==> src/rtl/set_bit_iterator_pkg.sv <==
// set_bit_iterator_pkg: shared state encoding and mask helper for set_bit_iterator
package set_bit_iterator_pkg;
  localparam int MAX_W = 256;
  typedef enum logic {IDLE, ITER} state_t;
  function automatic logic [MAX_W-1:0] clr_lowest(input logic [MAX_W-1:0] mask);
    return mask & (mask - 1'b1);
  endfunction
endpackage

==> src/rtl/trailing_zero_count.sv <==
// trailing_zero_count: number of trailing zeros of value, DATA_WIDTH when value is zero
module trailing_zero_count #(
  parameter int DATA_WIDTH = 32,
  localparam int CW = $clog2(DATA_WIDTH) + 1
) (
  input  logic [DATA_WIDTH-1:0] value,
  output logic [CW-1:0]         count
);
  always_comb begin
    count = CW'(DATA_WIDTH);
    for (int i = DATA_WIDTH - 1; i >= 0; i--)
      if (value[i]) count = CW'(i);
  end
endmodule

==> src/rtl/set_bit_iterator.sv <==
// set_bit_iterator: emits the index of every set bit of each accepted word, lowest first
module set_bit_iterator
  import set_bit_iterator_pkg::*;
#(
  parameter int DATA_WIDTH = 32,
  parameter int IDX_W = $clog2(DATA_WIDTH)
) (
  input  logic                  clk,
  input  logic                  reset,
  input  logic [DATA_WIDTH-1:0] din,
  input  logic                  din_valid,
  output logic                  din_ready,
  output logic [IDX_W-1:0]      dout_index,
  output logic [IDX_W:0]        dout_seq,
  output logic                  dout_last,
  output logic                  dout_empty,
  output logic                  dout_valid,
  input  logic                  dout_ready
);
  state_t state, state_n;
  logic [DATA_WIDTH-1:0] mask, mask_clr;
  logic [IDX_W:0] seq, tz;
  logic zflag, fire, accept, last;
  trailing_zero_count #(.DATA_WIDTH(DATA_WIDTH)) u_tzc (.value(mask), .count(tz));
  assign mask_clr = DATA_WIDTH'(clr_lowest(MAX_W'(mask)));
  always_comb begin
    dout_valid = !reset && state == ITER;
    fire = dout_valid && dout_ready;
    last = dout_valid && (zflag || mask_clr == '0);
    din_ready = !reset && (state == IDLE || (fire && last));
    accept = din_valid && din_ready;
    state_n = accept ? ITER : (fire && last) ? IDLE : state;
    dout_last = last;
    dout_empty = dout_valid && zflag;
    dout_index = (dout_valid && !tz[IDX_W]) ? tz[IDX_W-1:0] : '0;
    dout_seq = dout_valid ? seq : '0;
  end
  always_ff @(posedge clk) state <= reset ? IDLE : state_n;
  always_ff @(posedge clk) begin
    if (reset) begin
      mask <= '0;
      seq <= '0;
      zflag <= 1'b0;
    end else if (accept) begin
      mask <= din;
      seq <= '0;
      zflag <= din == '0;
    end else if (fire && !last) begin
      mask <= mask_clr;
      seq <= seq + 1'b1;
    end else if (fire) begin
      mask <= '0;
    end
  end
endmodule
==> config.mk <==
export PLATFORM = asap7
export DESIGN_NAME = set_bit_iterator
export DESIGN_NICKNAME = d
export VERILOG_FILES = /design/src/rtl/set_bit_iterator_pkg.sv /design/src/rtl/trailing_zero_count.sv /design/src/rtl/set_bit_iterator.sv
export SDC_FILE = /design/constraint.sdc
export NUM_CORES = 1
export LEC_CHECK = 0
export BUFFER_PORTS_ARGS = -buffer_cell BUFx2_ASAP7_75t_R
export CAP_MARGIN = 20
export CORE_ASPECT_RATIO = 1.75
export CORE_MARGIN = 0.75
export CORE_UTILIZATION = 35
export CORNER = BC
export DETAILED_ROUTE_END_ITERATION = 7
export PLACE_DENSITY = 0.5
export REMOVE_ABC_BUFFERS = 1
export SLEW_MARGIN = 25
export SYNTH_ARGS = -nofsm -noshare
export SYNTH_HDL_FRONTEND = slang
export SYNTH_HIERARCHICAL = 1
export SYNTH_MINIMUM_KEEP_SIZE = 0
export SYNTH_SLANG_ARGS = --single-unit
==> constraint.sdc <==
# times in ps, capacitances in fF
create_clock -name clk -period 486 [get_ports clk]
set_input_delay 48.6 -clock clk [delete_from_list [all_inputs] [get_ports clk]]
set_output_delay 48.6 -clock clk [all_outputs]
set_load 10 [all_outputs]
==> asap7_excerpts/config.mk <==
# Some lines of asap7/config.mk
# A value set with ?= is a default, which the design's own settings replace.
export DONT_USE_CELLS          = *x1p*_ASAP7* *xp*_ASAP7*
export DONT_USE_CELLS          += SDF* ICG*
export MIN_ROUTING_LAYER       ?= M2
export MIN_CLK_ROUTING_LAYER   ?= M4
export MAX_ROUTING_LAYER       ?= M7
==> asap7_excerpts/tech.lef <==
# Some lines of asap7/lef/asap7_tech_1x_201209.lef
LAYER M1
  TYPE ROUTING ;
  DIRECTION VERTICAL ;
  PITCH 0.036 ;
  WIDTH 0.018 ;
END M1
LAYER M2
  TYPE ROUTING ;
  DIRECTION HORIZONTAL ;
  WIDTH 0.018 ;
  PITCH 0.045 0.036 ;
END M2
LAYER M3
  TYPE ROUTING ;
  DIRECTION VERTICAL ;
  PITCH 0.036 ;
  WIDTH 0.018 ;
END M3
LAYER M4
  TYPE ROUTING ;
  DIRECTION HORIZONTAL ;
  PITCH 0.048 ;
  WIDTH 0.024 ;
END M4
LAYER M5
  TYPE ROUTING ;
  DIRECTION VERTICAL ;
  PITCH 0.048 ;
  WIDTH 0.024 ;
END M5
LAYER M6
  TYPE ROUTING ;
  DIRECTION HORIZONTAL ;
  PITCH 0.064 ;
  WIDTH 0.032 ;
END M6
LAYER M7
  TYPE ROUTING ;
  DIRECTION VERTICAL ;
  PITCH 0.064 ;
  WIDTH 0.032 ;
  TYPE ROUTING ;
  DIRECTION VERTICAL ;
END M7
# Some lines of asap7/lef/asap7sc7p5t_28_R_1x_220121a.lef
SITE asap7sc7p5t
  CLASS CORE ;
  SIZE 0.054 BY 0.270 ;
END asap7sc7p5t
==> asap7_excerpts/setRC.tcl <==
# Some lines of asap7/setRC.tcl
# Resistance in kohm and capacitance in fF, per um of wire. Final timing uses extracted values instead.
set_layer_rc -layer M2 -resistance 4.62311E-02 -capacitance 1.84542E-01
set_layer_rc -layer M3 -resistance 3.63251E-02 -capacitance 1.53955E-01
set_layer_rc -layer M4 -resistance 2.03083E-02 -capacitance 1.89434E-01
set_layer_rc -layer M5 -resistance 1.93005E-02 -capacitance 1.71593E-01
set_layer_rc -layer M6 -resistance 1.18619E-02 -capacitance 1.76146E-01
set_layer_rc -layer M7 -resistance 1.25311E-02 -capacitance 1.47030E-01
set_wire_rc -signal -resistance 3.23151E-02 -capacitance 1.73323E-01
set_wire_rc -clock -resistance 5.13971E-02 -capacitance 1.44549E-01
==> asap7_excerpts/cells.lib <==
/* Excerpt of the cell library that the flow read, with its values unchanged. Cells: for some kinds
   of gate, the type with the most total area after synthesis of the first run. It also covers part
   of the worst setup path after synthesis of the first run. Delay tables are given for some arcs of
   that path. Further tables are examples, with their first few index points only. All files have
   the units and conditions of the first. Other cells, attributes and tables are omitted. */
/* asap7/lib/NLDM/asap7sc7p5t_AO_RVT_FF_nldm_211120.lib.gz */
library (asap7sc7p5t_AO_RVT_FF_nldm_211120) {
  delay_model : table_lookup;
  capacitive_load_unit (1,ff);
  leakage_power_unit : "1pW";
  time_unit : "1ps";
  voltage_unit : "1V";
  input_threshold_pct_fall : 50;
  input_threshold_pct_rise : 50;
  nom_temperature : 0;
  nom_voltage : 0.77;
  output_threshold_pct_fall : 50;
  output_threshold_pct_rise : 50;
  slew_lower_threshold_pct_fall : 10;
  slew_lower_threshold_pct_rise : 10;
  slew_upper_threshold_pct_fall : 90;
  slew_upper_threshold_pct_rise : 90;
  operating_conditions (PVT_0P77V_0C) {
    process : 1;
    temperature : 0;
    voltage : 0.77;
  }
  cell (AO21x1_ASAP7_75t_R) {
    area : 0.08748;
    leakage_power () {
      value : 82.0151;
    }
    pin (Y) {
      direction : output;
      function : "(A1 * A2) + (B)";
      max_capacitance : 46.08;
    }
    pin (A1) {
      direction : input;
      capacitance : 0.620008;
      rise_capacitance : 0.620008;
      fall_capacitance : 0.611597;
    }
    pin (A2) {
      direction : input;
      capacitance : 0.634173;
      rise_capacitance : 0.634173;
      fall_capacitance : 0.634001;
    }
    pin (B) {
      direction : input;
      capacitance : 0.634463;
      rise_capacitance : 0.626818;
      fall_capacitance : 0.634463;
    }
  }
}
/* asap7/lib/NLDM/asap7sc7p5t_INVBUF_RVT_FF_nldm_220122.lib.gz */
library (asap7sc7p5t_INVBUF_RVT_FF_nldm_211120) {
  cell (INVx1_ASAP7_75t_R) {
    area : 0.04374;
    leakage_power () {
      value : 32.6162;
    }
    pin (Y) {
      direction : output;
      function : "!A";
      max_capacitance : 46.08;
    }
    pin (A) {
      direction : input;
      capacitance : 0.683716;
      rise_capacitance : 0.683678;
      fall_capacitance : 0.683716;
    }
  }
}
/* asap7/lib/NLDM/asap7sc7p5t_OA_RVT_FF_nldm_211120.lib.gz */
library (asap7sc7p5t_OA_RVT_FF_nldm_211120) {
  lu_table_template (delay_template_7x7_x1) {
    variable_1 : input_net_transition;
    variable_2 : total_output_net_capacitance;
  }
  cell (OA21x2_ASAP7_75t_R) {
    area : 0.10206;
    leakage_power () {
      value : 118.393;
    }
    pin (Y) {
      direction : output;
      function : "(A1 * B) + (A2 * B)";
      max_capacitance : 92.16;
      timing () {
        related_pin : "A2";
        timing_sense : positive_unate;
        timing_type : combinational;
        cell_rise (delay_template_7x7_x1) {
          index_1 ("5, 10, 20, 40, 80, 160, 320");
          index_2 ("1.44, 2.88, 5.76, 11.52, 23.04, 46.08, 92.16");
          values ( \
            "15.2143, 17.7537, 22.1247, 30.0631, 45.4002, 75.8248, 136.576", \
            "16.5926, 19.1316, 23.4977, 31.4478, 46.7988, 77.2226, 137.975", \
            "19.3188, 21.8512, 26.2193, 34.1652, 49.5141, 79.9477, 140.704", \
            "23.0486, 25.6471, 30.0836, 38.1596, 53.4996, 83.9296, 144.691", \
            "27.9889, 30.6304, 35.08, 43.1209, 58.5988, 89.0958, 149.844", \
            "34.1235, 36.9987, 41.5767, 49.6588, 64.9275, 95.4723, 156.282", \
            "41.4966, 44.7201, 49.645, 57.9895, 73.3779, 103.632, 164.604" \
          );
        }
      }
    }
    pin (A1) {
      direction : input;
      capacitance : 0.618357;
      rise_capacitance : 0.61012;
      fall_capacitance : 0.618357;
    }
    pin (A2) {
      direction : input;
      capacitance : 0.64849;
      rise_capacitance : 0.64849;
      fall_capacitance : 0.648421;
    }
    pin (B) {
      direction : input;
      capacitance : 0.636321;
      rise_capacitance : 0.636321;
      fall_capacitance : 0.629252;
    }
  }
}
/* asap7/lib/NLDM/asap7sc7p5t_SIMPLE_RVT_FF_nldm_211120.lib.gz */
library (asap7sc7p5t_SIMPLE_RVT_FF_nldm_250407) {
  lu_table_template (delay_template_7x7) {
    variable_1 : input_net_transition;
    variable_2 : total_output_net_capacitance;
  }
  cell (AND4x2_ASAP7_75t_R) {
    area : 0.11664;
    pin (Y) {
      direction : output;
      function : "(A * B * C * D)";
      max_capacitance : 92.16;
      timing () {
        related_pin : "D";
        timing_sense : positive_unate;
        timing_type : combinational;
        cell_rise (delay_template_7x7) {
          index_1 ("5, 10, 20, 40, 80, 160, 320");
          index_2 ("1.44, 2.88, 5.76, 11.52, 23.04, 46.08, 92.16");
          values ( \
            "26.2911, 29.5639, 34.8911, 43.8691, 59.9227, 90.6575, 151.53", \
            "26.9154, 30.1883, 35.5136, 44.4924, 60.5628, 91.2817, 152.157", \
            "27.9629, 31.232, 36.5554, 45.5351, 61.5901, 92.335, 153.21", \
            "29.6108, 32.9151, 38.2894, 47.305, 63.3881, 94.1326, 155.008", \
            "32.0571, 35.4309, 40.8816, 50.0111, 66.2536, 97.086, 157.957", \
            "35.8941, 39.4073, 45.0193, 54.3003, 70.6581, 101.598, 162.665", \
            "41.4636, 45.2412, 51.2216, 61.0194, 77.6487, 108.914, 169.961" \
          );
        }
      }
    }
    pin (A) {
      direction : input;
      capacitance : 0.656848;
      rise_capacitance : 0.655768;
      fall_capacitance : 0.656848;
    }
    pin (B) {
      direction : input;
      capacitance : 0.613642;
      rise_capacitance : 0.613642;
      fall_capacitance : 0.602716;
    }
    pin (C) {
      direction : input;
      capacitance : 0.611367;
      rise_capacitance : 0.611367;
      fall_capacitance : 0.600087;
    }
    pin (D) {
      direction : input;
      capacitance : 0.629098;
      rise_capacitance : 0.629098;
      fall_capacitance : 0.616871;
    }
  }
  cell (NAND3x2_ASAP7_75t_R) {
    area : 0.2916;
    pin (Y) {
      direction : output;
      function : "(!A) + (!B) + (!C)";
      max_capacitance : 92.16;
      timing () {
        related_pin : "C";
        timing_sense : negative_unate;
        timing_type : combinational;
        cell_fall (delay_template_7x7) {
          index_1 ("5, 10, 20, 40, 80, 160, 320");
          index_2 ("1.44, 2.88, 5.76, 11.52, 23.04, 46.08, 92.16");
          values ( \
            "7.01224, 8.50302, 11.4155, 17.1614, 28.597, 51.4304, 97.0715", \
            "7.80662, 9.36532, 12.3017, 18.0638, 29.5051, 52.3443, 97.9851", \
            "8.77053, 10.4668, 13.6224, 19.5199, 30.9755, 53.8373, 99.5061", \
            "9.88883, 11.8523, 15.3476, 21.7173, 33.6105, 56.4637, 102.137", \
            "10.5601, 13.1188, 17.4035, 24.7322, 37.6679, 61.5058, 107.236", \
            "9.28123, 12.9049, 18.8025, 28.1708, 43.3062, 69.4019, 117.169", \
            "3.12023, 8.4205, 16.8762, 29.8621, 49.5131, 80.4556, 133.174" \
          );
        }
      }
    }
    pin (A) {
      direction : input;
      capacitance : 2.8911;
      rise_capacitance : 2.88096;
      fall_capacitance : 2.8911;
    }
    pin (B) {
      direction : input;
      capacitance : 2.82094;
      rise_capacitance : 2.82094;
      fall_capacitance : 2.73117;
    }
    pin (C) {
      direction : input;
      capacitance : 2.6173;
      rise_capacitance : 2.6173;
      fall_capacitance : 2.52003;
    }
  }
  cell (NOR2x1_ASAP7_75t_R) {
    area : 0.08748;
    cell_leakage_power : 45.8729;
    leakage_power () {
      value : 45.8729;
    }
    pin (Y) {
      direction : output;
      function : "(!A * !B)";
      max_capacitance : 46.08;
    }
    pin (A) {
      direction : input;
      capacitance : 1.08944;
      rise_capacitance : 1.05275;
      fall_capacitance : 1.08944;
    }
    pin (B) {
      direction : input;
      capacitance : 1.10419;
      rise_capacitance : 1.10419;
      fall_capacitance : 1.10223;
    }
  }
}
/* asap7/lib/NLDM/asap7sc7p5t_SEQ_RVT_FF_nldm_220123.lib */
library (asap7sc7p5t_SEQ_RVT_FF_nldm_220123) {
  power_lut_template (passive_power_template_7x1) {
    variable_1 : input_transition_time;
  }
  cell (DFFHQNx1_ASAP7_75t_R) {
    area : 0.2916;
    leakage_power () {
      value : 150.698;
    }
    pin (QN) {
      direction : output;
      function : "IQN";
      max_capacitance : 46.08;
    }
    pin (CLK) {
      direction : input;
      capacitance : 0.52201;
      rise_capacitance : 0.517449;
      fall_capacitance : 0.52201;
      internal_power () {
        when : "(!D * !QN)";
        fall_power (passive_power_template_7x1) {
          index_1 ("5, 10");
          values ( \
            "0.729938, 0.724046" \
          );
        }
      }
    }
    pin (D) {
      direction : input;
      capacitance : 0.62135;
      rise_capacitance : 0.62135;
      fall_capacitance : 0.619256;
    }
    ff (IQN,IQNN) {
      clocked_on : "CLK";
      next_state : "!D";
    }
  }
}
Word-level counts from Yosys, hierarchy flattened --
Index checks and enable logic that the tools add are counted.
Operators by class: add/sub/neg operators 2, muxes and demuxes 39, bitwise gates (word level) 2, reduce and logical (&&, ||, !) cells 19
Operators by type and width (count):
- $mux W6 | 33
- $mux W32 | 3
- $logic_not A32 Y1 | 2
- $and A32 B32 Y32 | 1
- $sub A32 B1 Y32 const B | 1
- $logic_and A1 B1 Y1 | 9
- $add A6 B1 Y6 const B | 1
- $mux W5 | 1
- $logic_not A1 Y1 | 3
- $reduce_bool A3 Y1 | 1
- $logic_or A1 B1 Y1 | 2
- $mux W1 | 2
- $reduce_bool A2 Y1 | 1
- $reduce_or A2 Y1 | 1
- $not A1 Y1 | 1
Word-level totals: flip-flop bits (word level) 40, input port bits 36, output and inout bits 15, logic and storage cells 66

Depth between registers and ports, before layout --
Gate-level depths: netlist of the first run.
depth in word-level cells 35, mapped depth 12, gate-level depth less buffers 10

Hierarchy --
Netlist of the first run, hierarchy kept.
By module, submodules not included:
- set_bit_iterator | times used 1, cells each 397, area each 47.181 um^2, seq. area each 11.664 um^2
- trailing_zero_count | times used 1, cells each 75, area each 6.634 um^2, seq. area each 0.000 um^2

Worst setup path before layout of the first run --
Ideal clock, no wire load.
path kind reg-to-output, from register mask[2], to output din_ready, arrival 285.1 ps, required time 437.4 ps, path slack 152.3 ps, cell stages (with the launch flop) 11, buffers on the path 2, path through DFFHQNx1 > AND4x2 > AND4x2 > BUFx6f > AND5x2 > AO21x1 > AND5x2 > NAND3x2 > BUFx6f > AOI211x1 > OA21x2
Between the ends: word-level cells in the longest chain between the ends 8
Ends and longest elaborated chain:
- start, declared | RTL line set_bit_iterator.sv:21 | logic [DATA_WIDTH-1:0] mask, mask_clr;
- start signal, assigned | RTL line set_bit_iterator.sv:45 | mask <= din;
- start signal, assigned | RTL line set_bit_iterator.sv:49 | mask <= mask_clr;
- $sub A32 B1 Y32 | RTL line set_bit_iterator_pkg.sv:6 | return mask & (mask - 1'b1);
- $and A32 B32 Y32 (*) | RTL line set_bit_iterator_pkg.sv:6
- $logic_not A32 Y1 (*) | RTL line set_bit_iterator.sv:29 | last = dout_valid && (zflag || mask_clr == '0);
- $logic_or A1 B1 Y1 (*) | RTL line set_bit_iterator.sv:29
- $logic_and A1 B1 Y1 (*) | RTL line set_bit_iterator.sv:29
- $logic_and A1 B1 Y1 (*) | RTL line set_bit_iterator.sv:30 | din_ready = !reset && (state == IDLE || (fire && last));
- $logic_or A1 B1 Y1 (*) | RTL line set_bit_iterator.sv:30
- $logic_and A1 B1 Y1 (*) | RTL line set_bit_iterator.sv:30
- end, declared | RTL line set_bit_iterator.sv:12 | output logic din_ready,
Mark *: on every way between the ends. The rest lies on a longest branch, timed or not.

Worst setup path after layout of the first run --
Same ends and word-level chain as after synthesis.

The excerpt's cells in the synthesized netlist of the first run --
Instances and area:
- DFFHQNx1 | count 40, total area 11.664 um^2
- OA21x2 | count 35, total area 3.572 um^2
- AO21x1 | count 36, total area 3.149 um^2
- INVx1 | count 60, total area 2.624 um^2
- NOR2x1 | count 29, total area 2.537 um^2
- AND4x2 | count 14, total area 1.633 um^2
- NAND3x2 | count 2, total area 0.583 um^2
- other types (33) | count 256, total area 28.052 um^2
- all cells | count 472, total area 53.815 um^2

Slew, load and delay along the worst setup path after synthesis of the first run --
Ideal clock, no wire load.
Launch: path kind reg-to-output, launch clock arrival 0.0 ps
Arcs:
- DFFHQNx1 | pins CLK->QN, edges rise->rise, slew at the input 0.0 ps, fanout 7, load 4.93 fF, cell delay 47.5 ps, output arrival 47.5 ps
- AND4x2 | pins C->Y, edges rise->rise, slew at the input 37.4 ps, fanout 2, load 1.96 fF, cell delay 31.6 ps, output arrival 79.1 ps
- AND4x2 | pins D->Y, edges rise->rise, slew at the input 14.0 ps, fanout 4, load 3.82 fF, cell delay 32.3 ps, output arrival 111.5 ps
- BUFx6f | pins A->Y, edges rise->rise, slew at the input 19.8 ps, fanout 10, load 9.25 fF, cell delay 18.7 ps, output arrival 130.2 ps
- AND5x2 | pins B->Y, edges rise->rise, slew at the input 12.9 ps, fanout 3, load 1.83 fF, cell delay 27.7 ps, output arrival 157.9 ps
- AO21x1 | pins A2->Y, edges rise->rise, slew at the input 13.6 ps, fanout 2, load 2.22 fF, cell delay 19.1 ps, output arrival 177.0 ps
- AND5x2 | pins D->Y, edges rise->rise, slew at the input 16.7 ps, fanout 1, load 2.62 fF, cell delay 32.8 ps, output arrival 209.8 ps
- NAND3x2 | pins C->Y, edges rise->fall, slew at the input 15.6 ps, fanout 7, load 6.24 fF, cell delay 13.5 ps, output arrival 223.4 ps
- BUFx6f | pins A->Y, edges fall->fall, slew at the input 20.4 ps, fanout 10, load 10.77 fF, cell delay 20.5 ps, output arrival 243.9 ps
- AOI211x1 | pins A2->Y, edges fall->rise, slew at the input 12.8 ps, fanout 1, load 0.65 fF, cell delay 10.5 ps, output arrival 254.4 ps
- OA21x2 | pins A2->Y, edges rise->rise, slew at the input 14.9 ps, fanout 1, load 10.00 fF, cell delay 30.7 ps, output arrival 285.1 ps
At the end point: arrival 285.1 ps, required time 437.4 ps, path slack 152.3 ps

==> flow_summary_export.csv, run 1 <==
group,metric,value,unit
synthesis,async_flop_share,0,%
route,drt-m2-wl,497,microns
timing,setup_ws,51.05,ps
route,ant_nets,0,
synthesis,yosysWarnings,33,
floorplanning,die_h,17.90,microns
worst_setup_path,arrival,386,ps
global_route,grt_start_max_net_pins,35,
clock_network,ctsHoldBuffers,0,
placement,dp_hpwl,1.219,mm
timing,fin_crit,434.9,ps
route,vias_per_cell,7.576,
power,combPwrFrac,44.5,%
route,wl,1.544,mm
timing,drv_slew,0,
global_route,grt_pass1_vias,4492,
floorplanning,io-pin-count,51,
worst_setup_path,crit_chain,"AND4x2 > AND4x2 > AND5x2 > AO21x1 > AND5x2 > NAND3x2 > AOI211x1 > OA21x2 > BUFx2",
placement,io_buffers,50,
global_route,grt_first_pass_wirelength,2.336,mm
timing,rsz0062_at_grt,"no",
worst_setup_path,crit_type,"flip-flop to output pin",
power,ir_worst_vdd,1957,uV
synthesis,synth_top_area_share,21.67,%
synthesis,ys_top_cells_by_count,"INVx1, DFFHQNx1, AO21x1, OA21x2, NOR2x1",
flow_run,cap_viol_max_count,0,
floorplanning,initial_core_util,35.56,%
timing,fmax,2299,MHz
hold_path,min_path_cells,2,
floorplanning,core.rowCount,60,
route,drc,0,
floorplanning,die_w,10.87,microns
clock_network,cts_resized,0,
cells_and_area,drive_gt1_share,37.40,%
clock_network,cts_num_sinks,40,
route,drtIter0Drc,91,
power,clkPwrFrac,20.3,%
cells_and_area,area_growth,10.08,%
power,seq_power_share,35.3,%
worst_setup_path,reg2reg_depth,8,
timing,fin_worst_skew,3.123,ps
cells_and_area,final_area,59.24,sq um
route,num_vias,4697,
synthesis,synth.area.top_cells,"DFFHQNx1, OA21x2, AO21x1",
synthesis,synth-seq-area-share,21.67,%
clock_network,max-clock-path-buffers,2,
cells_and_area,diodes,0,
floorplanning,core,151.3,sq um
placement,place.gp.congestion,0.6094,
synthesis,synthFlopType,"DFFHQNx1",
power,powerDensity,6990,nW/um^2
placement,place_ws,100.4,ps
route,m4_length,88,microns
worst_setup_path,path_max_fanout,34,
clock_network,post-cts-setup-buffers,0,
power,switching_share,36.86,%
clock_network,path_clk_slew,18,ps
worst_setup_path,end_kind,"output pin",
synthesis,yosysMostFrequentCell,"INVx1",
clock_network,root_buffer,"BUFx4",
cells_and_area,nNetsFinal,536,
timing,setup_tns,0,ps
route,wl_per_cell,2.490,microns
global_route,track_usage,9.576,%
worst_setup_path,r2r_slack,129,ps
synthesis,syn_area_per_cell,0.1140,sq um
placement,dpl-instance-area,58.42,sq um
power,switching_power,152.6,uW
worst_setup_path,path_buf_inv,1,
worst_setup_path,cpLargestDelayFamily,"simple AND/OR/NAND/NOR gates",
worst_setup_path,worst_path_max_delay_cell,"DFFHQNx1",
clock_network,cts_inserted_buffers,5,
synthesis,netlist_area,53.82,sq um
outcome,status,"complete, no violations",
worst_setup_path,cpPeakStageDelay,54,ps
hold_path,min_path_type,"primary input to flip-flop",
global_route,grt-ovfl-total,0,
worst_setup_path,startpoint_type,"flip-flop",
worst_setup_path,r2r_start,"mask[2]",
hold_path,hp-start,"din[4]",
synthesis,ys_seq_elements,40,
power,power.internal,261.4,uW
clock_network,cts_max_level,2,
clock_network,clkLatencyLatePin,43,ps
floorplanning,die_area,194.7,sq um
synthesis,yosysTopAreaCell,"DFFHQNx1",
synthesis,synthCells,472,
worst_setup_path,required,437,ps
timing,slew-limit-headroom,48.59,%
power,power.leakage,0.03961,uW
hold_path,worst_hold_path.endpoint,"mask[4]",
timing,period_share,89.50,%
clock_network,cts_tree,"done",
timing,worstMarginPinSlew,164.5,ps
route,wl_m3,885,microns
timing,setup_viol,0,
synthesis,ys_types,40,
timing,hold_viol_final,0,
worst_setup_path,reg2reg_to,"mask[25]",
route,first_pass_iters,4,
[layer usage]
layer / global-route usage, % / share of wire [%]
M7: 0 / 0.065
M2: 17.28 / 32
M3: 23.59 / 57
M4: 1.222 / 5.7
M5: 3.536 / 4.5
M6: 0 / 0
[worst max-delay path by stage]
| stage | startpoint | endpoint | slack (ps) | depth (start not counted) |
|---|---|---|---|---|
| after floorplan | mask[2] | din_ready | 136 | 8 |
| after CTS | mask[2] | din_ready | 51 | 9 |
| after detailed placement | mask[2] | din_ready | 100 | 9 |
| after global placement | mask[2] | din_ready | 104 | 9 |
| final | mask[2] | din_ready | 51 | 9 |
| after global routing | mask[2] | din_ready | 41 | 9 |
[sequential cells by signal, summed over array words and instances (netlist names)]
| name | cells |
|---|---|
| mask | 32 |
| zflag | 1 |
| state | 1 |
| seq | 6 |
[cell families (layout without fill, tap and decap cells)]
| family | count (synthesis) | after routing | synth area share [%] |
|---|---|---|---|
| and+or+nand+nor | 189 | 189 | 34.92 |
| adders and majority gates | 3 | 3 | 0.7315 |
| DFF | 40 | 40 | 21.67 |
| buffers and inverters | 94 | 122 | 10.51 |
| AOI/OAI and AO/OA | 146 | 146 | 32.16 |
[cell type report]
cell class | count | area (sq um)
clock buffer | 7 | 0.8165
fill | 867 | 92.10
inverter | 62 | 2.741
multi-input combinational | 338 | 36.49
sequential | 40 | 11.66
tap | 120 | 3.499
timing repair buffer | 53 | 4.024
[power by group through the flow]
stage	Combinational (uW)	Sequential [uW]	Clock, uW
2_1_floorplan	152	148	0
3_3_place_gp	182	150	0
3_5_place_dp	183	150	0
4_1_cts	184	146	85.0
5_1_grt	191	147	88.3
6_report	184	146	84.0
[layout by cell type (no fill, tap or decap), types with 14 or more instances in the layout]
cell type  netlist  final
AND4x2          14     14
BUFx2           18     51
OA211x2         15     15
NOR2x1          29     29
AND2x2          24     24
AND3x1          28     28
NAND2x1         24     24
OA21x2          35     35
INVx1           60     60
DFFHQNx1        40     40
AO21x1          36     36
[through the flow]
| step | power [uW] | utilization, % | std cells | hold slack [ps] |
|---|---|---|---|---|
| after floorplan | 300.2 | - | 440 | 38.93 |
| after global placement | 332.8 | 38.47 | 612 | 40.56 |
| after detailed placement | 333.7 | 38.60 | 613 | 40.16 |
| after CTS | 414.6 | 39.14 | 620 | 17.12 |
| after global routing | 426.1 | 39.14 | 620 | 15.96 |
| final | 414.1 | 39.14 | 620 | 18.07 |
Power figures use the tool's default switching activity.
==> run 2: changes to the inputs <==
Settings changed: CORE_ASPECT_RATIO 1.75 to 0.7.
==> flow_summary_export.csv, run 2 (synthesis gave the netlist of run 1 again) <==
group,metric,value,unit
route,first_pass_iters,4,
route,wl,1.428,mm
power,clkPwrFrac,19.0,%
clock_network,post-cts-setup-buffers,0,
floorplanning,die_area,193.8,sq um
route,m4_length,140,microns
clock_network,cts_tree,"done",
route,vias_per_cell,7.898,
cells_and_area,reg.largest.list,"mask (32), seq (6)",
clock_network,cts_resized,0,
flow_run,cap_viol_max_count,0,
floorplanning,die_h,11.87,microns
timing,worstMarginPinSlew,142.6,ps
worst_setup_path,path_max_fanout,14,
floorplanning,core.rowCount,38,
global_route,grt_start_max_net_pins,30,
clock_network,max-clock-path-buffers,2,
global_route,track_usage,9.002,%
route,drt-m2-wl,697,microns
global_route,grt_pass1_vias,4048,
cells_and_area,top_register,"mask",
floorplanning,die_w,16.32,microns
power,switching_power,149.9,uW
worst_setup_path,critPathLaunch,"mask[2]",
power,power.leakage,0.03967,uW
route,wl_m3,563,microns
worst_setup_path,r2r_slack,128,ps
cells_and_area,drive_gt1_share,37.65,%
timing,drv_slew,0,
route,ant_nets,0,
timing,setup_viol,0,
worst_setup_path,required,437,ps
floorplanning,core,151.8,sq um
timing,fin_worst_skew,3.474,ps
cells_and_area,regArea,11.66,sq um
clock_network,cts_max_level,2,
power,seq_power_share,36.1,%
clock_network,cts_inserted_buffers,5,
cells_and_area,final_cell_mix,"INVx1, BUFx2, DFFHQNx1, AO21x1, OA21x2",
route,wl_per_cell,2.471,microns
route,top_layer,"M5",
floorplanning,initial_core_util,35.45,%
worst_setup_path,r2r_start,"mask[2]",
global_route,grt_first_pass_wirelength,2.147,mm
clock_network,ctsHoldBuffers,0,
worst_setup_path,end_kind,"output pin",
timing,fmax,2409,MHz
timing,period_share,85.43,%
clock_network,clkLatencyLatePin,44,ps
power,power.internal,255.2,uW
cells_and_area,diodes,0,
worst_setup_path,endpoint,"din_ready",
worst_setup_path,reg2reg_depth,8,
worst_setup_path,crit_chain,"AND4x2 > AND4x2 > AND5x2 > AO21x1 > AND5x2 > NAND3x2 > AOI211x1 > OA21x2 > BUFx2",
placement,dp_hpwl,1.129,mm
cells_and_area,post-route-util,38.21,%
cells_and_area,layout_commonest_cell,"INVx1",
hold_path,min_path_type,"primary input to flip-flop",
placement,io_buffers,50,
worst_setup_path,worst_path_max_delay_cell,"DFFHQNx1",
timing,setup_tns,0,ps
worst_setup_path,reg2reg_to,"mask[13]",
worst_setup_path,startpoint_type,"flip-flop",
route,drtIter0Drc,110,
global_route,grt-ovfl-total,0,
timing,hold_viol_final,0,
worst_setup_path,arrival,367,ps
clock_network,cts_num_sinks,40,
cells_and_area,nNetsFinal,537,
cells_and_area,largest_reg_flops,32,
cells_and_area,area_growth,7.775,%
cells_and_area,multi_input_area,36.49,sq um
worst_setup_path,path_buf_inv,1,
floorplanning,io-pin-count,51,
route,drc,0,
placement,place.gp.congestion,0.6035,
worst_setup_path,crit_type,"flip-flop to output pin",
timing,fin_crit,415.2,ps
outcome,status,"complete, no violations",
route,num_vias,4565,
worst_setup_path,path_depth,9,
worst_setup_path,cpLargestDelayFamily,"simple AND/OR/NAND/NOR gates",
cells_and_area,fillers,809,
power,switching_share,37.01,%
timing,slew-limit-headroom,55.42,%
power,p_total,405.2,uW
power,combPwrFrac,44.9,%
worst_setup_path,cpPeakStageDelay,54,ps
power,powerDensity,6986,nW/um^2
clock_network,root_buffer,"BUFx4",
clock_network,path_clk_slew,18,ps
timing,rsz0062_at_grt,"no",
power,ir_worst_vdd,1498,uV
==> run 2: changes by cell type in the layout (fill, tap and decap cells not counted) <==
cell / before / now
BUFx12: 1 / 0
BUFx3: 2 / 3
BUFx2: 51 / 52
BUFx4f: 0 / 1
==> run 2: per-layer routing <==
metal | vias to the layer above | track usage [%]
M1 | 1773 | -
M2 | 2472 | 24.99
M3 | 285 | 14.62
M4 | 35 | 3.160
M5 | 0 | 1.339
M6 | 0 | 0
M7 | - | 0
==> run 2: final cells by class <==
type	instances	share of cell area [%]
repair buffers	54	7.089
multi-input cells	338	62.92
inverters	62	4.726
clock buffers	8	1.332
flip-flops and latches	40	20.11
well taps	76	3.821
==> run 2: power groups by stage <==
| stage | clock [uW] | combinational [uW] | sequential [uW] |
|---|---|---|---|
| finish | 77.0 | 182 | 146 |
| global route | 82.1 | 189 | 147 |
| CTS | 78.4 | 181 | 146 |
| detailed placement | 0 | 181 | 151 |
| global placement | 0 | 180 | 151 |
| floorplan | 0 | 152 | 148 |
==> run 2: worst register-to-register path: cells and delay by family (launching register included) <==
kind             cells  stage delay (ps)
flip-flops           1               54
AND/OR/NAND/NOR      7              272
AO/OA/AOI/OAI        1               25
==> run 2: how the worst min path moves through the flow <==
stage / startpoint / to / slack (ps) / cells past startpoint
2_1_floorplan: seq[5] / seq[5] / 39 / 1
3_3_place_gp: seq[5] / seq[5] / 40 / 1
3_5_place_dp: seq[5] / seq[5] / 41 / 1
4_1_cts: din[4] / mask[4] / 17 / 2
5_1_grt: din[4] / mask[4] / 16 / 2
6_report: din[4] / mask[4] / 17 / 2
==> run 2: per-stage QoR <==
step	std cells	area [sq um]	worst slack, ps	hold WS (ps)
2_1_floorplan	440	50.90	136.0	38.93
3_3_place_gp	569	57.02	121.3	40.40
3_5_place_dp	570	57.23	120.0	40.93
4_1_cts	578	58.00	71.63	17.04
5_1_grt	578	58.00	61.00	15.91
6_report	578	58.00	70.83	17.25
==> run 3: changes to the inputs <==
--- a/config.mk
+++ b/config.mk
@@ -14,2 +14,3 @@
 export DETAILED_ROUTE_END_ITERATION = 7
+export MAX_ROUTING_LAYER = M5
 export PLACE_DENSITY = 0.5
--- a/constraint.sdc
+++ b/constraint.sdc
@@ -4,2 +4,2 @@
 set_output_delay 48.6 -clock clk [all_outputs]
-set_load 10 [all_outputs]
+set_load 5 [all_outputs]
==> flow_summary_export.csv, run 3 (synthesis gave the netlist of run 1 again) <==
group,metric,value,unit
floorplanning,io-pin-count,51,
global_route,grt_first_pass_wirelength,2.202,mm
timing,fin_worst_skew,3.020,ps
clock_network,post-cts-setup-buffers,0,
worst_setup_path,r2r_slack,127,ps
floorplanning,initial_core_util,35.45,%
global_route,top_usage_layer,"M2",
timing,hold_viol_final,0,
timing,setup_viol,0,
power,power.leakage,0.03952,uW
power,powerDensity,6956,nW/um^2
timing,setup_ws,47.57,ps
worst_setup_path,cpPeakStageDelay,55,ps
global_route,grt_start_max_net_pins,35,
global_route,track_usage,11.99,%
cells_and_area,area_growth,7.613,%
timing,fin_crit,438.4,ps
route,ant_nets,0,
floorplanning,core,151.8,sq um
timing,setup_tns,0,ps
clock_network,path_clk_slew,18,ps
floorplanning,die_h,11.87,microns
worst_setup_path,end_kind,"output pin",
floorplanning,core.rowCount,38,
cells_and_area,layout_commonest_cell,"INVx1",
clock_network,cts_tree,"done",
clock_network,cts_max_level,2,
cells_and_area,nNetsFinal,536,
hold_path,min_path_type,"primary input to flip-flop",
clock_network,cts_num_sinks,40,
placement,place_ws,102.0,ps
floorplanning,die_w,16.32,microns
global_route,gr-usage-m2,26.14,%
timing,slew-limit-headroom,51.77,%
global_route,grt-ovfl-total,0,
cells_and_area,multi_input_area,36.49,sq um
floorplanning,die_area,193.8,sq um
worst_setup_path,arrival,390,ps
route,drc,0,
flow_run,cap_viol_max_count,0,
route,drtIter0Drc,107,
worst_setup_path,path_max_fanout,34,
worst_setup_path,worst_path_max_delay_cell,"DFFHQNx1",
clock_network,root_buffer,"BUFx4",
clock_network,cts_inserted_buffers,5,
cells_and_area,regArea,11.66,sq um
worst_setup_path,startpoint_type,"flip-flop",
global_route,use_m4,2.565,%
global_route,gr-usage-m3,14.95,%
timing,fmax,2281,MHz
route,wl,1.456,mm
worst_setup_path,path_buf_inv,1,
placement,io_buffers,50,
placement,dp_hpwl,1.133,mm
cells_and_area,fillers,798,
cells_and_area,final_cell_mix,"INVx1, BUFx2, DFFHQNx1, AO21x1, OA21x2",
timing,period_share,90.21,%
worst_setup_path,required,437,ps
cells_and_area,diodes,0,
worst_setup_path,crit_type,"flip-flop to output pin",
clock_network,cts_resized,0,
global_route,grt_pass1_vias,4018,
cells_and_area,reg.largest.list,"mask (32), seq (6)",
worst_setup_path,cpLargestDelayFamily,"simple AND/OR/NAND/NOR gates",
route,first_pass_iters,4,
placement,place.gp.congestion,0.6866,
route,num_vias,4601,
cells_and_area,top_register,"mask",
timing,drv_slew,0,
timing,rsz0062_at_grt,"no",
timing,fin_hold_ws,17.31,ps
worst_setup_path,crit_chain,"AND4x2 > AND4x2 > AND5x2 > AO21x1 > AND5x2 > NAND3x2 > AOI211x1 > OA21x2 > BUFx2",
clock_network,ctsHoldBuffers,0,
power,ir_worst_vdd,1581,uV
route,wl_per_cell,2.523,microns
outcome,status,"complete, no violations",
clock_network,clkLatencyLatePin,43,ps
timing,worstMarginPinSlew,154.3,ps
clock_network,max-clock-path-buffers,2,
cells_and_area,largest_reg_flops,32,
cells_and_area,drive_gt1_share,37.52,%
route,vias_per_cell,7.974,
-- run 3: cell types whose count changed in the layout (fill, tap and decap cells not counted), sizes merged --
cell and delta:
BUF -1
-- run 3: layout make-up --
type,instances,area share [%]
Inverter,62,4.733
Sequential cell,40,20.14
Tap cell,76,3.827
Timing Repair Buffer,53,6.949
Multi-Input combinational cell,338,63.02
Clock buffer,8,1.334
-- run 3: worst paths after layout --
kind | startpoint | to | depth (start not counted)
hold / removal | din[4] | mask[4] | 2
setup / recovery | mask[2] | din_ready | 9
setup reg to reg | mask[2] | mask[25] | 8
hold reg to reg | seq[5] | seq[5] | 1
-- run 3: per-layer routing --
layer	up-vias	part of all wire (%)	wire length, microns
M7	-	0	0
M1	1771	-	-
M4	35	9.0	131
M5	0	1.6	23
M3	274	40	580
M2	2521	50	721
M6	0	0	0
-- run 3: report_power, final --
group | total, uW | internal (uW) | switching, uW
logic | 179 | 87.3 | 91.8
registers | 147 | 133 | 13.7
clock network | 77.0 | 34.9 | 42.1
-- run 3: through the flow --
stage               util [%]  total power, uW  instances  area [sq um]
finish                 38.15            402.8        577         57.91
global route           38.15            415.0        577         57.91
CTS                    38.15            403.3        577         57.91
detailed placement     37.64            328.6        569         57.14
global placement       37.50            328.2        568         56.93
floorplan                  -            296.9        440         50.90
